### config.mk
export PLATFORM = asap7
export DESIGN_NAME = wallace_mult_pipe
export DESIGN_NICKNAME = d
export VERILOG_FILES = /design/src/rtl/wallace_mult_pipe.sv
export SDC_FILE = /design/constraint.sdc
export NUM_CORES = 1
export LEC_CHECK = 0
export BUFFER_PORTS_ARGS = -buffer_cell BUFx2_ASAP7_75t_R
export CAP_MARGIN = 15
export CORE_ASPECT_RATIO = 0.75
export CORE_MARGIN = 1
export CORE_UTILIZATION = 25
export CORNER = BC
export CTS_CLUSTER_DIAMETER = 25
export DETAILED_ROUTE_END_ITERATION = 8
export SYNTH_ARGS = -nofsm -noshare
export SYNTH_HDL_FRONTEND = slang
export SYNTH_SLANG_ARGS = --single-unit
### constraint.sdc
# times in ps, capacitances in fF
create_clock -name clk -period 300 [get_ports clk]
set_input_delay 60 -clock clk [delete_from_list [all_inputs] [get_ports clk]]
set_output_delay 60 -clock clk [all_outputs]
set_load 1 [all_outputs]
### src/rtl/wallace_mult_pipe.sv
// Pipelined Wallace-tree multiplier with per-transaction signed/unsigned mode.
// Stages: operand register, Baugh-Wooley carry-save reduction, carry-propagate add.
module wallace_mult_pipe #(
   parameter int unsigned WIDTH = 6
) (
   input  logic               clk,
   input  logic               rst_n,
   input  logic               in_valid,
   output logic               in_ready,
   input  logic [WIDTH-1:0]   in_a,
   input  logic [WIDTH-1:0]   in_b,
   input  logic               in_signed,
   output logic               out_valid,
   input  logic               out_ready,
   output logic [2*WIDTH-1:0] out_p,
   output logic               busy
);

   localparam int unsigned PW    = 2 * WIDTH;
   localparam int          NROWS = int'(WIDTH) + 1;

   // Baugh-Wooley correction: +2^WIDTH and +2^(PW-1), modulo 2^PW.
   localparam logic [PW-1:0] CORR = (PW'(1) << WIDTH) | (PW'(1) << (PW - 1));

   function automatic int num_levels(input int rows);
      int n;
      int lv;
      n  = rows;
      lv = 0;
      while (n > 2) begin
         n  = 2 * (n / 3) + n % 3;
         lv = lv + 1;
      end
      return lv;
   endfunction

   localparam int LEVELS = num_levels(NROWS);

   logic             stall;
   logic             advance;
   logic             accept;

   logic             s0_valid_q;
   logic [WIDTH-1:0] s0_a_q;
   logic [WIDTH-1:0] s0_b_q;
   logic             s0_signed_q;

   logic             s1_valid_q;
   logic [PW-1:0]    s1_sum_q;
   logic [PW-1:0]    s1_carry_q;

   logic             out_valid_q;
   logic [PW-1:0]    out_p_q;

   logic [PW-1:0]    pp [NROWS];
   logic [PW-1:0]    red_sum;
   logic [PW-1:0]    red_carry;

   assign stall    = out_valid_q & ~out_ready;
   assign advance  = ~stall;
   assign in_ready = ~stall;
   assign accept   = in_valid & ~stall;

   // Mixed-sign products (exactly one index at the MSB) are inverted in signed mode.
   always_comb begin
      logic pbit;
      for (int i = 0; i < NROWS; i++) pp[i] = '0;
      pbit = 1'b0;
      for (int i = 0; i < int'(WIDTH); i++) begin
         for (int j = 0; j < int'(WIDTH); j++) begin
            pbit = s0_a_q[j] & s0_b_q[i];
            if (s0_signed_q && ((i == int'(WIDTH) - 1) != (j == int'(WIDTH) - 1))) begin
               pbit = ~pbit;
            end
            pp[i] = pp[i] | (PW'(pbit) << (i + j));
         end
      end
      if (s0_signed_q) pp[WIDTH] = CORR;
   end

   // Each layer maps every full group of three rows to a sum row and a shifted carry row;
   // the one or two leftover rows pass straight through to the next layer.
   always_comb begin : reduce
      logic [PW-1:0] cur [NROWS];
      logic [PW-1:0] nxt [NROWS];
      int            n;
      int            grp;
      for (int k = 0; k < NROWS; k++) begin
         cur[k] = pp[k];
         nxt[k] = '0;
      end
      n   = NROWS;
      grp = 0;
      for (int l = 0; l < LEVELS; l++) begin
         grp = n / 3;
         for (int k = 0; k < NROWS; k++) nxt[k] = '0;
         for (int g = 0; g < NROWS / 3; g++) begin
            if (g < grp) begin
               nxt[2*g]   = cur[3*g] ^ cur[3*g+1] ^ cur[3*g+2];
               nxt[2*g+1] = ((cur[3*g] & cur[3*g+1]) | (cur[3*g] & cur[3*g+2]) |
                             (cur[3*g+1] & cur[3*g+2])) << 1;
            end
         end
         for (int k = 0; k < 2; k++) begin
            if (3 * grp + k < n) nxt[2*grp + k] = cur[3*grp + k];
         end
         for (int k = 0; k < NROWS; k++) cur[k] = nxt[k];
         n = 2 * grp + n % 3;
      end
      red_sum   = cur[0];
      red_carry = cur[1];
   end

   // Whole pipe freezes on stall; data registers only load behind a valid bit.
   always_ff @(posedge clk or negedge rst_n) begin
      if (!rst_n) begin
         s0_valid_q  <= 1'b0;
         s0_a_q      <= '0;
         s0_b_q      <= '0;
         s0_signed_q <= 1'b0;
         s1_valid_q  <= 1'b0;
         s1_sum_q    <= '0;
         s1_carry_q  <= '0;
         out_valid_q <= 1'b0;
         out_p_q     <= '0;
      end else if (advance) begin
         s0_valid_q  <= accept;
         if (accept) begin
            s0_a_q      <= in_a;
            s0_b_q      <= in_b;
            s0_signed_q <= in_signed;
         end
         s1_valid_q  <= s0_valid_q;
         if (s0_valid_q) begin
            s1_sum_q   <= red_sum;
            s1_carry_q <= red_carry;
         end
         out_valid_q <= s1_valid_q;
         if (s1_valid_q) out_p_q <= s1_sum_q + s1_carry_q;
      end
   end

   assign out_valid = out_valid_q;
   assign out_p     = out_p_q;
   assign busy      = s0_valid_q | s1_valid_q | out_valid_q;

endmodule

==> run_results.csv <==
group,metric,value,unit
timing,fin_skew,4.19,ps
placed_design,io_buffers,31,
clocking,htree_levels,2,
global_route,grtUsageTotal,4.27,%
clocking,cts_made_buffers,5,
layout,fin_nets,453,
layout,insertedDiodeCount,0,
die,dieArea,240,µm²
layout,fillers,852,
hold_path,hold_depth,2,
clocking,ctsLongestPathBuffers,2,
clocking,clk_latency,44,ps
worst_setup_path,r2r_cells,10,
layout,final_util,30.8,%
global_route,grt_pass1_vias,2601,
hold_path,hold_path.class,"input pin to register",
timing,rsz0062_at_grt,"true",
power,switching_power,680,µW
worst_setup_path,crit_fanout,2,
logic_synthesis,syn_inst,317,
run,cap_violations,0,
logic_synthesis,yosysUniqueCellTypes,33,
routing,dr.pass1.iters,3,
worst_setup_path,crit_required,331,ps
clocking,cts_hold_buf,0,
power,clkPwrFrac,7.3,%
power,p_comb_share,67.4,%
die,core,176,µm²
routing,ant_nets,0,
power,power.density,31400,mW/mm²
run_status,status,"complete, but fails checks",
die,start_util,25.8,%
routing,wl_m3,345,µm
logic_synthesis,syn_avg_cell_area,0.143,µm²
timing,worstMarginPinSlew,159,ps
global_route,grt_pass1_wl,1300,µm
clocking,clkTransAtPathRegs,21,ps
power,p_int,1.02,mW
timing,period_needed,322,ps
power,irDropWorstVdd,6770,µV
routing,vias,2783,
die,rows,42,
power,p_leak,28.2,nW
clocking,cts-root-buf,"BUFx4",
routing,viasPerCell,5.58,
worst_setup_path,arrival,353,ps
global_route,grt_max_degree,48,
routing,drt_wl_total,800,µm
timing,hold_violations,0,
timing,slew_headroom,50.4,%
run_status,violations,"negative setup slack",
die,pin_count,32,
placed_design,hpwl,631,µm
power,power_switching_share,40.0,%
timing,whs,26.0,ps
clocking,cts_tree,"built",
worst_setup_path,timing_worst_setup_path_type,"register to register",
placed_design,placed_cell_area,52.8,µm²
timing,drv_slew,0,
worst_setup_path,r2r_setup_slack,-22,ps
die,chipHeight,13.7,µm
timing,finalCritPeriodShare,107,%
worst_setup_path,cp-end-kind,"register",
logic_synthesis,ys_ff_latch,47,
global_route,grt_overflow,0,
die,die_w,17.6,µm
timing,fmaxAchievable,3.11,GHz
clocking,cts_sinks,47,
logic_synthesis,yosys_warnings,1,
layout,stdcell_area,54.1,µm²
routing,wirelength_m2,380,µm
timing,report.final.setup_viol,6,
layout,layout_common_cells,"DFFASRHQNx1, TIEHIx1, INVx1, NOR2x1, BUFx3",
layout,areaGrowthSynthToFinish,19.2,%
logic_synthesis,syn_area,45.4,µm²
routing,drc_errors,0,
routing,drtIter0Drc,70,
placed_design,place.gp.congestion,0.540,
timing,fin_ws,-21.9,ps
power,power_frac_seq,25.3,%
logic_synthesis,yosysSeqAreaShare,39.3,%
layout,drive_gt1_share,34.2,%
worst_setup_path,cp-start-kind,"register",
routing,wl_m4,67,µm
routing,wl_per_cell,1.60,µm
==> routing by layer <==
metal	vias up	global-route usage [%]	part of all wire, %
M2	1573	11.4	48
M4	10	1.59	8.4
M3	119	7.45	43
M5	0	0.525	1.0
M1	1081	-	-
M6	0	0	0
M7	-	0	0
==> per-stage QoR <==
step / worst slack, ps / power, mW / std cells / TNS (ps)
2_1_floorplan: -17.6 / 1.35 / 363 / -23.5
3_3_place_gp: -12.2 / 1.52 / 486 / -31.2
3_5_place_dp: -18.1 / 1.54 / 486 / -62.5
4_1_cts: -21.9 / 1.68 / 495 / -74.7
5_1_grt: -33.9 / 1.77 / 499 / -152
6_report: -21.9 / 1.70 / 499 / -78.0
==> path summary, 6_finish.rpt <==
kind                          startpoint       endpoint
setup / recovery               s0_b_q[5]    s1_sum_q[6]
hold / removal                   in_a[3]      s0_a_q[3]
setup reg to reg               s0_b_q[5]    s1_sum_q[6]
hold reg to reg            s1_carry_q[9]  s1_carry_q[9]
max in group asynchronous          rst_n      s0_a_q[4]
min in group asynchronous          rst_n       out_p[2]
==> worst max-delay path, cell delays in order, from the launching register on <==
cell         delay (ps)
DFFASRHQNx1          53
NOR2x2               10
XNOR2x2              28
FAx1                 41
FAx1                 47
BUFx3                19
FAx1                 34
INVx1                13
FAx1                 35
NAND2x1              11
OA21x2               17
==> power by group through the flow <==
stage                     Combinational, mW  Sequential [mW]  Clock [mW]
after CTS                              1.12            0.432       0.128
after global routing                   1.20            0.437       0.134
final                                  1.14            0.430       0.125
after detailed placement               1.10            0.439           0
after floorplan                       0.931            0.424           0
after global placement                 1.09            0.438           0
==> state kept, by name (all words and copies together) (netlist names) <==
| register | cells |
|---|---|
| out_p | 12 |
| s1_valid_q | 1 |
| s0_signed_q | 1 |
| s1_carry_q | 7 |
| s0_a_q | 6 |
| out_valid | 1 |
| s0_valid_q | 1 |
| s0_b_q | 6 |
| s1_sum_q | 12 |
==> cell type report <==
cell class	instances	area (µm²)	share of cell area [%]
repair buffers	64	5.18	9.57
flip-flops and latches	47	17.8	33.0
inverters	45	2.00	3.69
clock inverters	2	0.160	0.297
well taps	84	2.45	4.53
clock buffers	5	0.510	0.944
multi-input cells	205	23.9	44.2
tie cells	47	2.06	3.80
==> Yosys cell counts <==
cell type | count | area (µm²)
DFFASRHQNx1 | 47 | 17.8
INVx1 | 44 | 1.92
NOR2x1 | 44 | 3.85
FAx1 | 21 | 4.29
AO21x1 | 20 | 1.75
OA21x2 | 20 | 2.04
XNOR2x2 | 19 | 3.05
NAND2x1 | 17 | 1.49
BUFx2 | 12 | 0.875
OR3x1 | 12 | 1.05
OAI21x1 | 9 | 1.05
OR2x2 | 8 | 0.700
AND3x1 | 6 | 0.525
XOR2x2 | 6 | 0.962
AND2x2 | 5 | 0.437
BUFx6f | 3 | 0.437
AO22x1 | 2 | 0.262
AOI211x1 | 2 | 0.350
AOI21x1 | 2 | 0.233
BUFx3 | 2 | 0.175
BUFx4f | 2 | 0.233
MAJx2 | 2 | 0.262
OR2x4 | 2 | 0.233
AND2x4 | 1 | 0.146
AO31x2 | 1 | 0.233
AOI221x1 | 1 | 0.204
INVx3 | 1 | 0.0729
NAND2x2 | 1 | 0.146
NOR2x2 | 1 | 0.146
OA211x2 | 1 | 0.117
OAI22x1 | 1 | 0.146
OR4x2 | 1 | 0.117
TIEHIx1 | 1 | 0.0437
==> kinds of logic after synthesis <==
kind of cell	share of synthesized area [%]
simple gates	19.5
other cells	0.0964
xor+xnor	8.84
buf+inv	8.20
compound gates	14.1
flops	39.3
fa+ha+maj	10.0
==> what timing repair did <==
action | 4_1_cts | 5_1_grt
hold endpoints to repair | 0 | 0
setup endpoints to repair | 6 | 7
setup buffers | 2 | 4
pin swaps | 1 | 5
cloned | 0 | 0
gates resized for setup | 0 | 1
Power figures use the tool's default switching activity.
